### config.mk
export PLATFORM = asap7
export DESIGN_NAME = sdram_port_arbiter_flat
export DESIGN_NICKNAME = d
export VERILOG_FILES = /design/src/rtl/sdram_port_arbiter_if.sv /design/src/rtl/sdram_port_arbiter.sv /design/src/flat_wrapper.sv
export SDC_FILE = /design/constraint.sdc
export NUM_CORES = 1
export LEC_CHECK = 0
export BUFFER_PORTS_ARGS = -buffer_cell BUFx2_ASAP7_75t_R
export CAP_MARGIN = 20
export CORE_MARGIN = 2.5
export CORE_UTILIZATION = 54
export CORNER = TC
export CTS_BUF_LIST = BUFx4_ASAP7_75t_R
export CTS_CLUSTER_SIZE = 20
export DETAILED_ROUTE_END_ITERATION = 12
export GPL_ROUTABILITY_DRIVEN = 0
export PLACE_DENSITY = 0.89
export SYNTH_ARGS = -nofsm -noshare
export SYNTH_HDL_FRONTEND = slang
export SYNTH_SLANG_ARGS = --single-unit
### constraint.sdc
# times in ps, capacitances in fF
create_clock -name clk -period 460 [get_ports clk]
set_input_delay 0 -clock clk [delete_from_list [all_inputs] [get_ports clk]]
set_output_delay 0 -clock clk [all_outputs]
set_load 5 [all_outputs]
### src/rtl/sdram_port_arbiter_if.sv
// sdram_port_arbiter_if
// Bundles the three requester ports (video, CPU, DMA) and the SDRAM
// controller request/response port that the arbiter sits between.
//   slave  : arbiter side (takes requests, drives acks, rdata and sd_*)
//   master : environment side (requesters plus SDRAM controller)
// Requester signals: *_req, *_addr, *_wr, *_wdata, *_dqm in; *_ack, rdata out.
// Controller signals: sd_req, sd_wr, sd_addr, sd_wdata, sd_dqm out;
//                     sd_ack, sd_done, sd_rdata in.
interface sdram_port_arbiter_if #(
  parameter int ADDR_W = 24
);
  logic              vid_req;
  logic              cpu_req;
  logic              dma_req;
  logic [ADDR_W-1:0] vid_addr;
  logic [ADDR_W-1:0] cpu_addr;
  logic [ADDR_W-1:0] dma_addr;
  logic              cpu_wr;
  logic              dma_wr;
  logic [15:0]       cpu_wdata;
  logic [15:0]       dma_wdata;
  logic [1:0]        cpu_dqm;
  logic [1:0]        dma_dqm;
  logic              vid_ack;
  logic              cpu_ack;
  logic              dma_ack;
  logic [15:0]       rdata;

  logic              sd_req;
  logic              sd_wr;
  logic [ADDR_W-1:0] sd_addr;
  logic [15:0]       sd_wdata;
  logic [1:0]        sd_dqm;
  logic              sd_ack;
  logic              sd_done;
  logic [15:0]       sd_rdata;

  modport slave (
    input  vid_req, cpu_req, dma_req,
    input  vid_addr, cpu_addr, dma_addr,
    input  cpu_wr, dma_wr, cpu_wdata, dma_wdata, cpu_dqm, dma_dqm,
    output vid_ack, cpu_ack, dma_ack, rdata,
    output sd_req, sd_wr, sd_addr, sd_wdata, sd_dqm,
    input  sd_ack, sd_done, sd_rdata
  );

  modport master (
    output vid_req, cpu_req, dma_req,
    output vid_addr, cpu_addr, dma_addr,
    output cpu_wr, dma_wr, cpu_wdata, dma_wdata, cpu_dqm, dma_dqm,
    input  vid_ack, cpu_ack, dma_ack, rdata,
    input  sd_req, sd_wr, sd_addr, sd_wdata, sd_dqm,
    output sd_ack, sd_done, sd_rdata
  );
endinterface

### src/rtl/sdram_port_arbiter.sv
// sdram_port_arbiter
// Shares one SDRAM controller request port between video fetch (fixed
// priority, read-only), the CPU and the SD/SPI DMA engine (round-robin
// between the two). A starvation counter caps consecutive video grants
// while CPU or DMA is waiting. One transaction in flight at a time.
// Ports:
//   clk   - system clock, rising edge
//   reset - synchronous, active-high
//   bus   - sdram_port_arbiter_if.slave (requester and controller signals)
//
// state    | meaning
// ---------+-----------------------------------------------------------
// S_IDLE   | pick a winner from the sampled requests, load sd_* fields
// S_ISSUE  | sd_req high, fields frozen until the controller takes it
// S_WAIT   | request accepted, waiting for sd_done
// S_RETIRE | port ack and rdata valid for this one cycle
module sdram_port_arbiter #(
  parameter int ADDR_W       = 24,
  parameter int STARVE_LIMIT = 8
) (
  input  logic                 clk,
  input  logic                 reset,
  sdram_port_arbiter_if.slave  bus
);

  typedef enum logic [1:0] {S_IDLE, S_ISSUE, S_WAIT, S_RETIRE} state_t;
  typedef enum logic [1:0] {G_VID, G_CPU, G_DMA} gnt_t;

  localparam logic [7:0] LIMIT = 8'(STARVE_LIMIT);

  state_t            state_q, state_d;
  gnt_t              gnt_q, gnt_d;
  logic              sd_req_q, sd_req_d;
  logic              sd_wr_q, sd_wr_d;
  logic [ADDR_W-1:0] sd_addr_q, sd_addr_d;
  logic [15:0]       sd_wdata_q, sd_wdata_d;
  logic [1:0]        sd_dqm_q, sd_dqm_d;
  logic [2:0]        ack_q, ack_d;       // {dma, cpu, vid}
  logic [15:0]       rdata_q, rdata_d;
  logic [7:0]        cnt_q, cnt_d;
  logic              cpu_next_q, cpu_next_d;
  logic              other_pend;
  logic [2:0]        gnt_ack;

  always_comb begin
    state_d    = state_q;
    gnt_d      = gnt_q;
    sd_req_d   = sd_req_q;
    sd_wr_d    = sd_wr_q;
    sd_addr_d  = sd_addr_q;
    sd_wdata_d = sd_wdata_q;
    sd_dqm_d   = sd_dqm_q;
    ack_d      = 3'b000;
    rdata_d    = rdata_q;
    cnt_d      = cnt_q;
    cpu_next_d = cpu_next_q;
    other_pend = bus.cpu_req | bus.dma_req;

    case (gnt_q)
      G_VID:   gnt_ack = 3'b001;
      G_CPU:   gnt_ack = 3'b010;
      default: gnt_ack = 3'b100;
    endcase

    case (state_q)
      S_IDLE: begin
        if (bus.vid_req && (cnt_q < LIMIT || !other_pend)) begin
          gnt_d      = G_VID;
          sd_addr_d  = bus.vid_addr;
          sd_wr_d    = 1'b0;
          sd_wdata_d = '0;
          sd_dqm_d   = 2'b00;
          sd_req_d   = 1'b1;
          state_d    = S_ISSUE;
          // Only reachable with other_pend when cnt_q < LIMIT, so the
          // increment saturates at LIMIT by construction.
          if (other_pend) cnt_d = cnt_q + 8'd1;
        end else if (bus.cpu_req && (cpu_next_q || !bus.dma_req)) begin
          gnt_d      = G_CPU;
          sd_addr_d  = bus.cpu_addr;
          sd_wr_d    = bus.cpu_wr;
          sd_wdata_d = bus.cpu_wdata;
          sd_dqm_d   = bus.cpu_dqm;
          sd_req_d   = 1'b1;
          state_d    = S_ISSUE;
          cnt_d      = '0;
          cpu_next_d = 1'b0;
        end else if (bus.dma_req) begin
          gnt_d      = G_DMA;
          sd_addr_d  = bus.dma_addr;
          sd_wr_d    = bus.dma_wr;
          sd_wdata_d = bus.dma_wdata;
          sd_dqm_d   = bus.dma_dqm;
          sd_req_d   = 1'b1;
          state_d    = S_ISSUE;
          cnt_d      = '0;
          cpu_next_d = 1'b1;
        end
      end
      S_ISSUE: begin
        if (bus.sd_ack) begin
          sd_req_d = 1'b0;
          // Accept and completion in the same cycle skip WAIT entirely.
          if (bus.sd_done) begin
            rdata_d = bus.sd_rdata;
            ack_d   = gnt_ack;
            state_d = S_RETIRE;
          end else begin
            state_d = S_WAIT;
          end
        end
      end
      S_WAIT: begin
        if (bus.sd_done) begin
          rdata_d = bus.sd_rdata;
          ack_d   = gnt_ack;
          state_d = S_RETIRE;
        end
      end
      S_RETIRE: state_d = S_IDLE;
      default:  state_d = S_IDLE;
    endcase
  end

  always_ff @(posedge clk) begin
    if (reset) begin
      state_q    <= S_IDLE;
      gnt_q      <= G_VID;
      sd_req_q   <= 1'b0;
      sd_wr_q    <= 1'b0;
      sd_addr_q  <= '0;
      sd_wdata_q <= '0;
      sd_dqm_q   <= 2'b11;
      ack_q      <= 3'b000;
      rdata_q    <= '0;
      cnt_q      <= '0;
      cpu_next_q <= 1'b1;
    end else begin
      state_q    <= state_d;
      gnt_q      <= gnt_d;
      sd_req_q   <= sd_req_d;
      sd_wr_q    <= sd_wr_d;
      sd_addr_q  <= sd_addr_d;
      sd_wdata_q <= sd_wdata_d;
      sd_dqm_q   <= sd_dqm_d;
      ack_q      <= ack_d;
      rdata_q    <= rdata_d;
      cnt_q      <= cnt_d;
      cpu_next_q <= cpu_next_d;
    end
  end

  assign bus.sd_req   = sd_req_q;
  assign bus.sd_wr    = sd_wr_q;
  assign bus.sd_addr  = sd_addr_q;
  assign bus.sd_wdata = sd_wdata_q;
  assign bus.sd_dqm   = sd_dqm_q;
  assign bus.vid_ack  = ack_q[0];
  assign bus.cpu_ack  = ack_q[1];
  assign bus.dma_ack  = ack_q[2];
  assign bus.rdata    = rdata_q;

endmodule
### src/flat_wrapper.sv
// flat-port wrapper written by rule: the top's interface ports become plain ports
module sdram_port_arbiter_flat 
#(
  parameter int ADDR_W       = 24,
  parameter int STARVE_LIMIT = 8
)
  (clk, reset, bus_vid_req, bus_cpu_req, bus_dma_req, bus_vid_addr, bus_cpu_addr, bus_dma_addr, bus_cpu_wr, bus_dma_wr, bus_cpu_wdata, bus_dma_wdata, bus_cpu_dqm, bus_dma_dqm, bus_vid_ack, bus_cpu_ack, bus_dma_ack, bus_rdata, bus_sd_req, bus_sd_wr, bus_sd_addr, bus_sd_wdata, bus_sd_dqm, bus_sd_ack, bus_sd_done, bus_sd_rdata);
  sdram_port_arbiter_if #(.ADDR_W(ADDR_W)) bus_i ();
  input  logic clk;
  input  logic reset;
  input wire logic [$bits(bus_i.vid_req)-1:0] bus_vid_req;
  input wire logic [$bits(bus_i.cpu_req)-1:0] bus_cpu_req;
  input wire logic [$bits(bus_i.dma_req)-1:0] bus_dma_req;
  input wire logic [$bits(bus_i.vid_addr)-1:0] bus_vid_addr;
  input wire logic [$bits(bus_i.cpu_addr)-1:0] bus_cpu_addr;
  input wire logic [$bits(bus_i.dma_addr)-1:0] bus_dma_addr;
  input wire logic [$bits(bus_i.cpu_wr)-1:0] bus_cpu_wr;
  input wire logic [$bits(bus_i.dma_wr)-1:0] bus_dma_wr;
  input wire logic [$bits(bus_i.cpu_wdata)-1:0] bus_cpu_wdata;
  input wire logic [$bits(bus_i.dma_wdata)-1:0] bus_dma_wdata;
  input wire logic [$bits(bus_i.cpu_dqm)-1:0] bus_cpu_dqm;
  input wire logic [$bits(bus_i.dma_dqm)-1:0] bus_dma_dqm;
  output wire logic [$bits(bus_i.vid_ack)-1:0] bus_vid_ack;
  output wire logic [$bits(bus_i.cpu_ack)-1:0] bus_cpu_ack;
  output wire logic [$bits(bus_i.dma_ack)-1:0] bus_dma_ack;
  output wire logic [$bits(bus_i.rdata)-1:0] bus_rdata;
  output wire logic [$bits(bus_i.sd_req)-1:0] bus_sd_req;
  output wire logic [$bits(bus_i.sd_wr)-1:0] bus_sd_wr;
  output wire logic [$bits(bus_i.sd_addr)-1:0] bus_sd_addr;
  output wire logic [$bits(bus_i.sd_wdata)-1:0] bus_sd_wdata;
  output wire logic [$bits(bus_i.sd_dqm)-1:0] bus_sd_dqm;
  input wire logic [$bits(bus_i.sd_ack)-1:0] bus_sd_ack;
  input wire logic [$bits(bus_i.sd_done)-1:0] bus_sd_done;
  input wire logic [$bits(bus_i.sd_rdata)-1:0] bus_sd_rdata;
  assign bus_i.vid_req = bus_vid_req;
  assign bus_i.cpu_req = bus_cpu_req;
  assign bus_i.dma_req = bus_dma_req;
  assign bus_i.vid_addr = bus_vid_addr;
  assign bus_i.cpu_addr = bus_cpu_addr;
  assign bus_i.dma_addr = bus_dma_addr;
  assign bus_i.cpu_wr = bus_cpu_wr;
  assign bus_i.dma_wr = bus_dma_wr;
  assign bus_i.cpu_wdata = bus_cpu_wdata;
  assign bus_i.dma_wdata = bus_dma_wdata;
  assign bus_i.cpu_dqm = bus_cpu_dqm;
  assign bus_i.dma_dqm = bus_dma_dqm;
  assign bus_vid_ack = bus_i.vid_ack;
  assign bus_cpu_ack = bus_i.cpu_ack;
  assign bus_dma_ack = bus_i.dma_ack;
  assign bus_rdata = bus_i.rdata;
  assign bus_sd_req = bus_i.sd_req;
  assign bus_sd_wr = bus_i.sd_wr;
  assign bus_sd_addr = bus_i.sd_addr;
  assign bus_sd_wdata = bus_i.sd_wdata;
  assign bus_sd_dqm = bus_i.sd_dqm;
  assign bus_i.sd_ack = bus_sd_ack;
  assign bus_i.sd_done = bus_sd_done;
  assign bus_i.sd_rdata = bus_sd_rdata;
  sdram_port_arbiter #(.ADDR_W(ADDR_W), .STARVE_LIMIT(STARVE_LIMIT)) u_core (.clk(clk), .reset(reset), .bus(bus_i));
endmodule
## Yosys cells after proc, flatten, opt, wreduce, memory -nomap -nowiden

Cells that the tools add are included.

| storage, ports and cells | value |
|---|---|
| register bits after elaboration | 76 |
| word-level logic and storage cells | 80 |
| bits of input ports | 133 |
| output and inout bits | 63 |

| cells by class | value |
|---|---|
| reductions and logical operators | 18 |
| $add $sub $neg | 1 |
| multiplexer cells | 39 |
| equal/unequal tests | 8 |
| order comparisons | 1 |
| bitwise logic cells | 2 |

Operator list:

| operator | number |
|---|---|
| $mux 16 | 5 |
| $mux 24 | 3 |
| $mux 8 | 4 |
| $pmux 16 s2 | 1 |
| $mux 2 | 11 |
| $pmux 3 s2 | 2 |
| $reduce_and 3->1 | 4 |
| $mux 1 | 9 |
| $add 8x1->8 const B | 1 |
| $lt 8x4->1 const B | 1 |
| $pmux 2 s4 | 1 |
| $mux 3 | 2 |
| $reduce_bool 2->1 | 3 |
| $eq 2x1->1 const B | 2 |
| $eq 2x2->1 const B | 2 |
| $logic_not 2->1 | 2 |
| $ne 2x2->1 const B | 2 |
| $ne 4x2->1 const B | 1 |
| $reduce_and 2->1 | 2 |
| $reduce_bool 3->1 | 1 |
| $logic_and 1x1->1 | 2 |
| $logic_not 1->1 | 2 |
| $logic_or 1x1->1 | 2 |
| $ne 2x1->1 const B | 1 |
| other kinds (3) | 3 |

## Longest topological paths before layout

Gate-level depths: netlist of run 1.

| logic depth | value |
|---|---|
| word-level depth | 6 |
| gate-level depth with buffers | 7 |
| depth with buffers taken out | 4 |

## Worst setup path after synthesis of run 1

OpenSTA, ideal clock, no wires.

| timing | value |
|---|---|
| path type | register to register |
| from | register u_core.state_q[1] |
| to | register u_core.sd_wdata_q[10] (netlist: u_core.bus.sd_wdata[10]) |
| setup time | 20.4 ps |
| path buffers | 1 |
| setup slack | 211.1 ps |
| stages on the path, launching flop included | 6 |
| clock period less this slack | 248.9 ps |
| data required time | 439.6 ps |
| data arrival time | 228.5 ps |
| path through | DFFHQNx1 -> AND2x2 -> AND3x2 -> AND3x2 -> BUFx3 -> AO221x1 |

| between the ends | value |
|---|---|
| longest elaborated chain between the ends | 2 |

Ends and longest elaborated chain:

| item | RTL line | text |
|---|---|---|
| from (decl) | sdram_port_arbiter.sv:31 | `state_t state_q, state_d;` |
| from (signal assigned) | sdram_port_arbiter.sv:139 | `state_q <= state_d;` |
| $logic_not 2->1 | sdram_port_arbiter.sv:65 | `case (state_q)` |
| $reduce_and 2->1 (no source line) | -- |  |
| to (signal assigned) | sdram_port_arbiter.sv:144 | `sd_wdata_q <= sd_wdata_d;` |
| to (decl) | sdram_port_arbiter.sv:36 | `logic [15:0] sd_wdata_q, sd_wdata_d;` |

No other way between the ends.
A chain may end at the register's enable or synchronous reset.

## Worst setup path after layout of run 1

| timing | value |
|---|---|
| from | register u_core.state_q[0] |
| to | register u_core.rdata_q[5] (netlist: u_core.bus.rdata[5]) |

| between the ends | value |
|---|---|
| longest elaborated chain between the ends | 3 |
| elaborated cells on any way between the ends | 6 |
| classes of those cells | 3 x eq/ne; 1 x mux; 2 x reduce/logical |

Ends and longest elaborated chain:

| item | RTL line | text |
|---|---|---|
| $eq 2x1->1 / $eq 2x2->1 (equally long branches) | sdram_port_arbiter.sv:65 |  |
| $ne 2x2->1 (no source line) / $reduce_bool 2->1 (equally long branches) | -- |  |
| $reduce_and 2->1 (no source line) | -- |  |
| to (signal assigned) | sdram_port_arbiter.sv:147 | `rdata_q <= rdata_d;` |
| to (decl) | sdram_port_arbiter.sv:39 | `logic [15:0] rdata_q, rdata_d;` |

Parallel ways exist; a longest one is shown, timed or not.

==> results of run 1 <==
-- cell usage in the layout, fill, tap and decap left out --
master,Yosys,routed
XOR2x2,1,1
AND5x1,1,1
AND3x1,8,8
AOI22x1,1,1
AO221x1,43,43
XNOR2x2,3,3
OR3x1,1,1
OA21x2,31,31
BUFx4,0,10
INVx2,0,2
BUFx2,23,430
AO21x1,7,7
AND2x2,16,16
OR5x1,1,1
DFFHQNx1,76,76
INVx4,0,1
NAND2x1,4,4
AND3x2,3,3
AO32x1,3,3
INVx1,90,90
OA211x2,64,64
NOR2x1,24,24
OR4x1,1,1
AOI211x1,16,16
OR3x2,1,1
INVx3,0,2
NOR3x1,1,1
AND4x1,3,3
OAI21x1,2,2
-- worst max-delay path, cell delays in order (launching register included) --
cell and delay (ps):
DFFHQNx1 70, INVx1 25, AND3x1 66, OAI21x1 110, AOI211x1 63, BUFx2 35
-- routing by layer --
metal  global-route usage [%]  up-vias  share of wire [%]
M4                      4.876      181                 14
M6                          0        2                  0
M2                      18.12     3364                 26
M3                      18.69      736                 48
M7                     0.2236        -               0.24
M1                          -     2365                  -
M5                      7.464        2                 11
-- cell families (layout without fill, tap and decap cells) --
family	after synthesis	in the layout
buffers and inverters	124	535
AO/OA/AOI/OAI	167	167
flip-flops	76	76
AND/OR/NAND/NOR	64	64
XOR/XNOR	4	4
-- power by group through the flow --
stage / sequential (uW) / combinational, uW / clock (uW)
global route: 227 / 174 / 122
detailed placement: 233 / 125 / 0
floorplan: 232 / 88.9 / 0
global placement: 233 / 123 / 0
finish: 226 / 170 / 118
CTS: 225 / 149 / 111
-- worst max-delay path by stage --
stage	end	startpoint	slack (ps)	cells after the start
6_report	u_core.bus.rdata[5]	u_core.state_q[0]	86	5
5_1_grt	u_core.bus.rdata[5]	u_core.state_q[0]	81	5
4_1_cts	u_core.bus.rdata[4]	u_core.state_q[0]	129	5
3_5_place_dp	u_core.bus.sd_addr[14]	reset	146	5
3_3_place_gp	u_core.bus.sd_addr[19]	reset	154	5
2_1_floorplan	u_core.bus.sd_wdata[10]	u_core.state_q[1]	211	5
-- layout make-up --
type                       instances  area share [%]
tap                               74           2.438
clock inverter                     5          0.3954
clock buffer                      10           1.153
timing repair buffer             430           35.42
inverter                          90           4.448
multi-input combinational        235           31.10
sequential                        76           25.04
-- metrics by stage --
| stage | instance area (um^2) | setup slack [ps] | hold WS, ps | cells | util (%) |
|---|---|---|---|---|---|
| 3_3_place_gp | 70.00 | 153.9 | 28.15 | 670 | 69.02 |
| 4_1_cts | 81.65 | 129.1 | -26.70 | 826 | 80.51 |
| 5_1_grt | 88.50 | 81.17 | 5.451 | 920 | 87.26 |
| 6_report | 88.50 | 86.38 | 6.033 | 920 | 87.26 |
| 3_5_place_dp | 70.00 | 146.5 | 28.43 | 670 | 69.02 |
| 2_1_floorplan | 56.47 | 211.1 | 11.77 | 435 | - |
-- flip-flops by register name, summed over array words and instances (netlist names) --
register,count
u_core.bus.sd_addr,24
u_core.bus.rdata,16
u_core.bus.sd_wdata,16
u_core.cnt_q,8
u_core.ack_q,3
u_core.bus.sd_dqm,2
u_core.gnt_q,2
u_core.state_q,2
u_core.bus.sd_req,1
u_core.bus.sd_wr,1
u_core.cpu_next_q,1
==> results.yml, run 1 <==
job:
  cap_violations: 0
layout:
  fin_nets: 975
  antenna_cells: 0
  regArea_um2: 22.16
  fillCellCount: 344
  drive_above_1_share_pct: 66.67
  syn2layout_area_growth_pct: 56.73
  multi_input_area_um2: 27.53
synth:
  synth_common_cells: "90 x INVx1, 76 x DFFHQNx1, 64 x OA211x2, 43 x AO221x1, 31 x OA21x2"
  synth-simple-area-share_pct: 10.35
  netlist.area_leader.share_pct: 39.25
  synth_area_leaders: "DFFHQNx1 39%, OA211x2 13%, AO221x1 11%, INVx1 7.0%, OA21x2 5.6%"
  post-synth-top-area-cell: "DFFHQNx1"
  synthesis.nets: 568
  yosysWarningCount: 1
  synth_xor_xnor_area_share_pct: 1.136
  ys.flop_type: "DFFHQNx1"
  synth_compound_area_share_pct: 37.26
  syn_area_um2: 56.47
  synthDistinctLibCells: 28
  synth_seq_area_share_pct: 39.25
  synth-adder-area-share_pct: 0
  synth_comb_area_leader: "compound AO/OA/AOI/OAI gates"
  ys_ff_latch: 76
  synth_most_common_cell: "INVx1"
  syn_area_per_cell_um2: 0.1298
  synthCells: 435
  async_reset_ff_share_pct: 0
clock_network:
  clkSlewWorstSetupHoldPaths_ps: 27
  cts_resized: 0
  cts_hold_buf: 141
  cts_buffers: 9
  insertion_delay_ps: 64
  clock_sinks: 76
  cts_buffer_depth: 2
  cts-root-buf: "BUFx4"
  htree_levels: 3
  cts_tree: "done"
  postCtsSetupRepairBufs: 0
power:
  power_leakage_uw: 0.08108
  switching_share_pct: 33.26
  seqPwrFrac_pct: 44.0
  combinationalPowerShare_pct: 33.0
  power.density_nw_per_um2: 5803
  peakVddDrop_uv: 2988
  p_int_uw: 342.7
  power_frac_clock_pct: 23.0
  p_switching_uw: 170.8
  totalPowerFinal_uw: 513.6
min_path:
  hold_depth: 5
  hp-start: "bus_dma_addr[10]"
  hold-path-endpoint: "u_core.bus.sd_addr[10]"
  hold_class: "input port to flip-flop"
worst_setup_path:
  cp_max_fo: 20
  crit_type: "flip-flop to flip-flop"
  reg2reg_setup_slack_ps: 86
  r2r_cells: 5
  worst_setup_path_start_kind: "flip-flop"
  cp.required_ps: 524
  r2r_end: "u_core.bus.rdata[5]"
  arrival_ps: 438
  worstSetupEndpointType: "flip-flop"
  reg2reg_from: "u_core.state_q[0]"
sta:
  finalCriticalPeriod_ps: 373.6
  setup_viol: 0
  rsz0062_at_grt: "false"
  max_freq_mhz: 2677
  period_share_pct: 81.22
  fin_worst_skew_ps: 4.654
  setup_tns_ps: 0
  finalMaxSlewViolations: 0
  hold_viol_final: 0
  tightest_slew_ps: 208.6
  slew-limit-headroom_pct: 34.81
global_route:
  globalRoute.totalOverflow: 0
  grt_max_degree: 31
  track_usage_pct: 9.968
  grt_pass1_wl_um: 2916
  grt_pass1_vias: 5590
placement:
  io_buffers: 195
  hpwl_um: 1385
floorplan:
  core_area_um2: 101.4
  io_pins: 196
  rows: 37
  dieArea_um2: 231.8
  die_w_um: 15.23
  die_h_um: 15.23
  initial_core_util_pct: 55.68
drt:
  viasPerCell: 7.228
  drc_errors: 0
  drt_first_iter_violations: 260
  dr_wl_m3_um: 1204
  detailroute.via_count: 6650
  wl_um: 2496
  wl_per_cell_um: 2.713
  m2_length_um: 655
  antenna_left: 0
  dr_wl_m4_um: 344
  dr.pass1.iters: 4
status:
  status: "complete, no violations"
Note: power is estimated with default switching activity, not from simulation.
==> inputs of run 2 (changes only) <==
--- a/config.mk
+++ b/config.mk
@@ -8,13 +8,13 @@
 export BUFFER_PORTS_ARGS = -buffer_cell BUFx2_ASAP7_75t_R
 export CAP_MARGIN = 20
 export CORE_MARGIN = 2.5
-export CORE_UTILIZATION = 54
+export CORE_UTILIZATION = 45
 export CORNER = TC
 export CTS_BUF_LIST = BUFx4_ASAP7_75t_R
 export CTS_CLUSTER_SIZE = 20
 export DETAILED_ROUTE_END_ITERATION = 12
 export GPL_ROUTABILITY_DRIVEN = 0
-export PLACE_DENSITY = 0.89
+export PLACE_DENSITY = 0.79
 export SYNTH_ARGS = -nofsm -noshare
 export SYNTH_HDL_FRONTEND = slang
 export SYNTH_SLANG_ARGS = --single-unit
==> constraint.sdc (replaced) <==
# times in ps, capacitances in fF
create_clock -name clk -period 300 [get_ports clk]
set_input_delay 0 -clock clk [delete_from_list [all_inputs] [get_ports clk]]
set_output_delay 0 -clock clk [all_outputs]
set_load 5 [all_outputs]
==> run 2 against run 1 <==
Against the previous run: global-route usage down 1.3 points; sequential share of layout area down 0.38 points; setup slack worse by 76 ps; combinational power up 52%; register-to-register slack worse by 76 ps; wire length down 13%; critical path depth up 2; largest power group unchanged; non-clock buffer count up 12; hold slack worse by 1.8 ps; clock power up 57%.
==> results.yml, run 2 (same netlist as run 1, synthesis figures left out) <==
clock_network:
  cts_buffers: 9
  cts-root-buf: "BUFx4"
  clock_sinks: 76
  cts_buffer_depth: 2
  clkSlewWorstSetupHoldPaths_ps: 26
  cts_tree: "done"
  cts_resized: 0
  htree_levels: 3
  insertion_delay_ps: 64
drt:
  antenna_left: 0
  m2_length_um: 637
  detailroute.via_count: 6252
  viasPerCell: 6.658
  dr.pass1.iters: 4
  dr_wl_m4_um: 254
  drt_first_iter_violations: 210
  dr_wl_m3_um: 1090
  drc_errors: 0
  wl_um: 2182
  wl_per_cell_um: 2.324
worst_setup_path:
  cp.required_ps: 362
  worst_setup_path_start_kind: "flip-flop"
  worst_path_most_repeated_cell: "BUFx2"
  slowest_delay_ps: 69
  worstSetupEndpointType: "flip-flop"
  path_cells: "INVx1 > AND3x1 > BUFx3 > OA211x2 > BUFx2 > AOI211x1 > BUFx2"
  cp_max_fo: 11
  crit_type: "flip-flop to flip-flop"
  arrival_ps: 351
  slowest_stage: "DFFHQNx1"
floorplan:
  die_w_um: 16.20
  dieArea_um2: 262.5
  rows: 40
  core_area_um2: 120.1
  initial_core_util_pct: 47.00
  io_pins: 196
  die_h_um: 16.20
sta:
  tightest_slew_ps: 145.5
  rsz0062_at_grt: "false"
  slew-limit-headroom_pct: 54.52
  setup_tns_ps: 0
  fin_worst_skew_ps: 3.791
  finalCriticalPeriod_ps: 289.5
  period_share_pct: 96.50
  hold_viol_final: 0
  setup_viol: 0
  finalMaxSlewViolations: 0
  max_freq_mhz: 3454
power:
  peakVddDrop_uv: 5915
  power.density_nw_per_um2: 8764
  power_leakage_uw: 0.08286
layout:
  drive_above_1_share_pct: 67.17
  largest_reg_flops: 24
  post-route-util_pct: 74.79
  final_common_cell: "BUFx2"
  syn2layout_area_growth_pct: 59.13
  postLayoutCellArea_um2: 89.86
  fin_nets: 987
  final_cell_mix: "433 x BUFx2, 90 x INVx1, 76 x DFFHQNx1, 64 x OA211x2, 43 x AO221x1"
  antenna_cells: 0
status:
  status: "complete, no violations"
global_route:
  globalRoute.totalOverflow: 0
  grt_pass1_vias: 5540
  grt_pass1_wl_um: 2900
  grt_max_degree: 29
  track_usage_pct: 8.710
placement:
  io_buffers: 195
  hpwl_um: 1427
  placed_cell_area_um2: 70.96
job:
  cap_violations: 0
min_path:
  hold_class: "input port to flip-flop"
run 2: path summary, 6_finish.rpt:
kind	endpoint	slack, ps	from	depth (start not counted)
max	u_core.bus.rdata[11]	11	u_core.state_q[0]	7
min	u_core.state_q[0]	4	bus_sd_ack	5
max reg2reg	u_core.bus.rdata[11]	11	u_core.state_q[0]	7
min reg2reg	u_core.ack_q[1]	58	u_core.gnt_q[1]	1
run 2: power breakdown:
part / internal (uW) / leakage [uW] / total [uW] / switching, uW
sequential: 332 / 0.0169 / 345 / 13.0
clock: 66.4 / 0.00182 / 185 / 118
combinational: 130 / 0.0641 / 258 / 127
run 2: repair_timing:
item | 4_1_cts | 5_1_grt
endpoints found under the hold margin | 68 | 42
hold buffers | 141 | 97
setup buffers | 0 | 0
run 2: per-stage QoR:
step | setup slack (ps) | power [uW] | hold slack [ps] | instances
after floorplan | 51.09 | 491.4 | 11.77 | 435
after global placement | 54.88 | 549.8 | 28.29 | 685
after detailed placement | 48.67 | 552.4 | 28.50 | 685
after CTS | 20.27 | 761.8 | -29.45 | 842
after global routing | 4.156 | 807.7 | 2.164 | 939
final | 10.50 | 787.5 | 4.244 | 939
run 2: per-layer routing:
metal  vias up  global-route usage, %  share of wire, %
M1        2390                      -                 -
M2        3188                  15.22                29
M3         530                  17.50                50
M4         144                  4.300                12
M5           0                  5.804               9.1
M6           0                      0                 0
M7           -                      0                 0
run 2: cell type report:
| type | instances | area, um^2 |
|---|---|---|
| timing repair buffer | 442 | 32.35 |
| fill | 564 | 30.28 |
| multi-input combinational | 235 | 27.53 |
| sequential | 76 | 22.16 |
| inverter | 90 | 3.937 |
| tap | 80 | 2.333 |
| clock buffer | 9 | 0.9185 |
| clock inverter | 7 | 0.6269 |
run 2: critical path, delay by kind of cell, from the launching register on:
family | cells | cell delay, ps
AO/OA/AOI/OAI | 2 | 41
flip-flops | 1 | 69
buffers and inverters | 4 | 115
AND/OR/NAND/NOR | 1 | 60
==> inputs of run 3 (changes only) <==
--- a/config.mk
+++ b/config.mk
@@ -5,16 +5,17 @@
 export SDC_FILE = /design/constraint.sdc
 export NUM_CORES = 1
 export LEC_CHECK = 0
+export ABC_AREA = 1
 export BUFFER_PORTS_ARGS = -buffer_cell BUFx2_ASAP7_75t_R
 export CAP_MARGIN = 20
 export CORE_MARGIN = 2.5
-export CORE_UTILIZATION = 45
+export CORE_UTILIZATION = 47
 export CORNER = TC
 export CTS_BUF_LIST = BUFx4_ASAP7_75t_R
 export CTS_CLUSTER_SIZE = 20
 export DETAILED_ROUTE_END_ITERATION = 12
 export GPL_ROUTABILITY_DRIVEN = 0
-export PLACE_DENSITY = 0.79
+export PLACE_DENSITY = 0.8
 export SYNTH_ARGS = -nofsm -noshare
 export SYNTH_HDL_FRONTEND = slang
 export SYNTH_SLANG_ARGS = --single-unit
==> run 3 against run 2 <==
Against the previous run: the flow now finishes with violations (setup timing); clock power shrank 9%; hold slack lost 3.5 ps; utilization shrank 0.27 points; critical endpoint is now u_core.bus.sd_addr[18]; setup slack lost 12 ps; via count grew 4.1%; global-route usage shrank 0.59 points; cell count grew 17%; power grew 25%; die area grew 8.9%.
==> results.yml, run 3 <==
worst_setup_path:
  cp_max_fo: 49
  crit_type: "flip-flop to flip-flop"
  critPathTopFamily: "simple AND/OR/NAND/NOR gates"
  arrival_ps: 363
  crit_buf_inv: 3
  slowest_delay_ps: 65
  worst_setup_path_start_kind: "flip-flop"
  path_cells: "NAND2x2 > NAND2x2 > BUFx6f > NAND2x1 > OAI21x1 > BUFx2 > AOI21x1 > AOI21x1 > BUFx2"
  slowest_stage: "DFFHQNx1"
  cp.required_ps: 361
  worstSetupEndpointType: "flip-flop"
synth:
  synth_area_leaders: "DFFHQNx1 33%, AOI21x1 15%, NAND2x1 10%, NAND3x1 9.4%, INVx1 7.9%"
  synth_common_cells: "120 x INVx1, 88 x AOI21x1, 79 x NAND2x1, 76 x DFFHQNx1, 44 x OAI21x1"
  ys_ff_latch: 76
  syn_area_um2: 66.69
  yosysWarningCount: 1
  synthesis.nets: 695
  synthDistinctLibCells: 26
  synth_seq_area_share_pct: 33.23
  async_reset_ff_share_pct: 0
  ys.flop_type: "DFFHQNx1"
  synth_most_common_cell: "INVx1"
  post-synth-top-area-cell: "DFFHQNx1"
  synthCells: 562
  syn_area_per_cell_um2: 0.1187
  netlist.area_leader.share_pct: 33.23
layout:
  final_cell_mix: "454 x BUFx2, 120 x INVx1, 88 x AOI21x1, 79 x NAND2x1, 76 x DFFHQNx1"
  postLayoutCellArea_um2: 102.3
  largest_reg_flops: 24
  final_cells: 1096
  drive_above_1_share_pct: 50.89
  post-route-util_pct: 74.52
  fillCellCount: 594
  regArea_um2: 22.16
  antenna_cells: 0
  syn2layout_area_growth_pct: 53.43
  multi_input_area_um2: 36.16
  fin_nets: 1138
  final_common_cell: "BUFx2"
drt:
  wl_um: 2177
  drt_first_iter_violations: 104
  dr.pass1.iters: 4
  wl_per_cell_um: 1.986
  drc_errors: 0
  viasPerCell: 5.938
  detailroute.via_count: 6508
  antenna_left: 0
power:
  power.density_nw_per_um2: 9606
  power_leakage_uw: 0.08551
  peakVddDrop_uv: 3674
  totalPowerFinal_uw: 982.9
placement:
  hpwl_um: 1438
  io_buffers: 195
  dp.cells: 821
  placed_cell_area_um2: 82.10
sta:
  slew-limit-headroom_pct: 51.73
  hold_viol_final: 0
  rsz0062_at_grt: "false"
  finalMaxSlewViolations: 0
  period_share_pct: 100.5
  setup_viol: 3
  whs_ps: 0.7181
  timing.final.ws_setup_ps: -1.512
  fin_worst_skew_ps: 3.964
  max_freq_mhz: 3317
  tightest_slew_ps: 154.5
  finalCriticalPeriod_ps: 301.5
min_path:
  hold_class: "input port to flip-flop"
clock_network:
  insertion_delay_ps: 64
  clock_sinks: 76
  htree_levels: 3
  cts-root-buf: "BUFx4"
  clkSlewWorstSetupHoldPaths_ps: 24
  cts_resized: 0
  cts_tree: "done"
  cts_buffer_depth: 2
  cts_buffers: 9
floorplan:
  die_h_um: 16.91
  initial_core_util_pct: 48.57
  die_w_um: 16.91
  core_area_um2: 137.3
  rows: 43
  dieArea_um2: 286.0
  io_pins: 196
global_route:
  grt_pass1_wl_um: 2954
  m4_usage_pct: 5.583
  grtUsagem2_pct: 13.93
  grt_max_degree: 50
  globalRoute.totalOverflow: 0
  use_m3_pct: 16.21
  grt.busiest_layer: "M3"
  track_usage_pct: 8.122
  grt_pass1_vias: 6042
status:
  status: "complete, but fails checks"
  violations: "setup timing"
job:
  cap_violations: 0
## run 3: path summary, 6_finish.rpt
path / slack (ps) / to / depth (start not counted) / from
worst max-delay path: -2 / u_core.bus.sd_addr[18] / 9 / u_core.cpu_next_q
worst min-delay path: 0.7 / u_core.gnt_q[1] / 4 / reset
worst max register to register: -2 / u_core.bus.sd_addr[18] / 9 / u_core.cpu_next_q
worst min register to register: 64 / u_core.ack_q[1] / 2 / u_core.gnt_q[0]
## run 3: tightest hold or removal path, delay by kind of cell
family / cells / cell delay, ps
buf+inv: 3 / 62
compound gates: 1 / 14
## run 3: cell families after synthesis
| logic type | share of synthesized area [%] |
|---|---|
| adder cells (fa/ha/maj) | 0.1968 |
| flip-flops | 33.23 |
| AND/OR/NAND/NOR | 23.55 |
| AO/OA/AOI/OAI | 29.76 |
| XOR/XNOR | 0.7215 |
| buffers and inverters | 12.55 |
## run 3: report_power, final
group          switching [uW]  total (uW)  internal (uW)
clock network             107         168           60.3
registers                21.4         375            353
logic                     249         440            192
total                     377         983            605
## run 3: timing repair
action / 4_1_cts / 5_1_grt
hold buffers: 170 / 89
hold endpoints to repair: 70 / 40
setup buffers: 0 / 0
## run 3: per-stage QoR
step	setup TNS, ps	setup slack, ps
floorplan	0	50.76
detailed placement	0	46.42
finish	-4.338	-1.512
CTS	0	15.67
global route	0	2.819
global placement	0	49.27
## run 3: layout make-up
class                      instances  share of cell area, %
tap                               86                  2.451
timing repair buffer             468                  33.94
inverter                         123                  5.301
clock inverter                     7                 0.4132
multi-input combinational        327                  35.34
clock buffer                       9                 0.8977
sequential                        76                  21.66
## run 3: per-layer routing
layer	up-vias	routed length, um
M1	2650	-
M2	3281	625
M3	424	1043
M4	153	299
M5	0	208
M6	0	0
M7	-	0
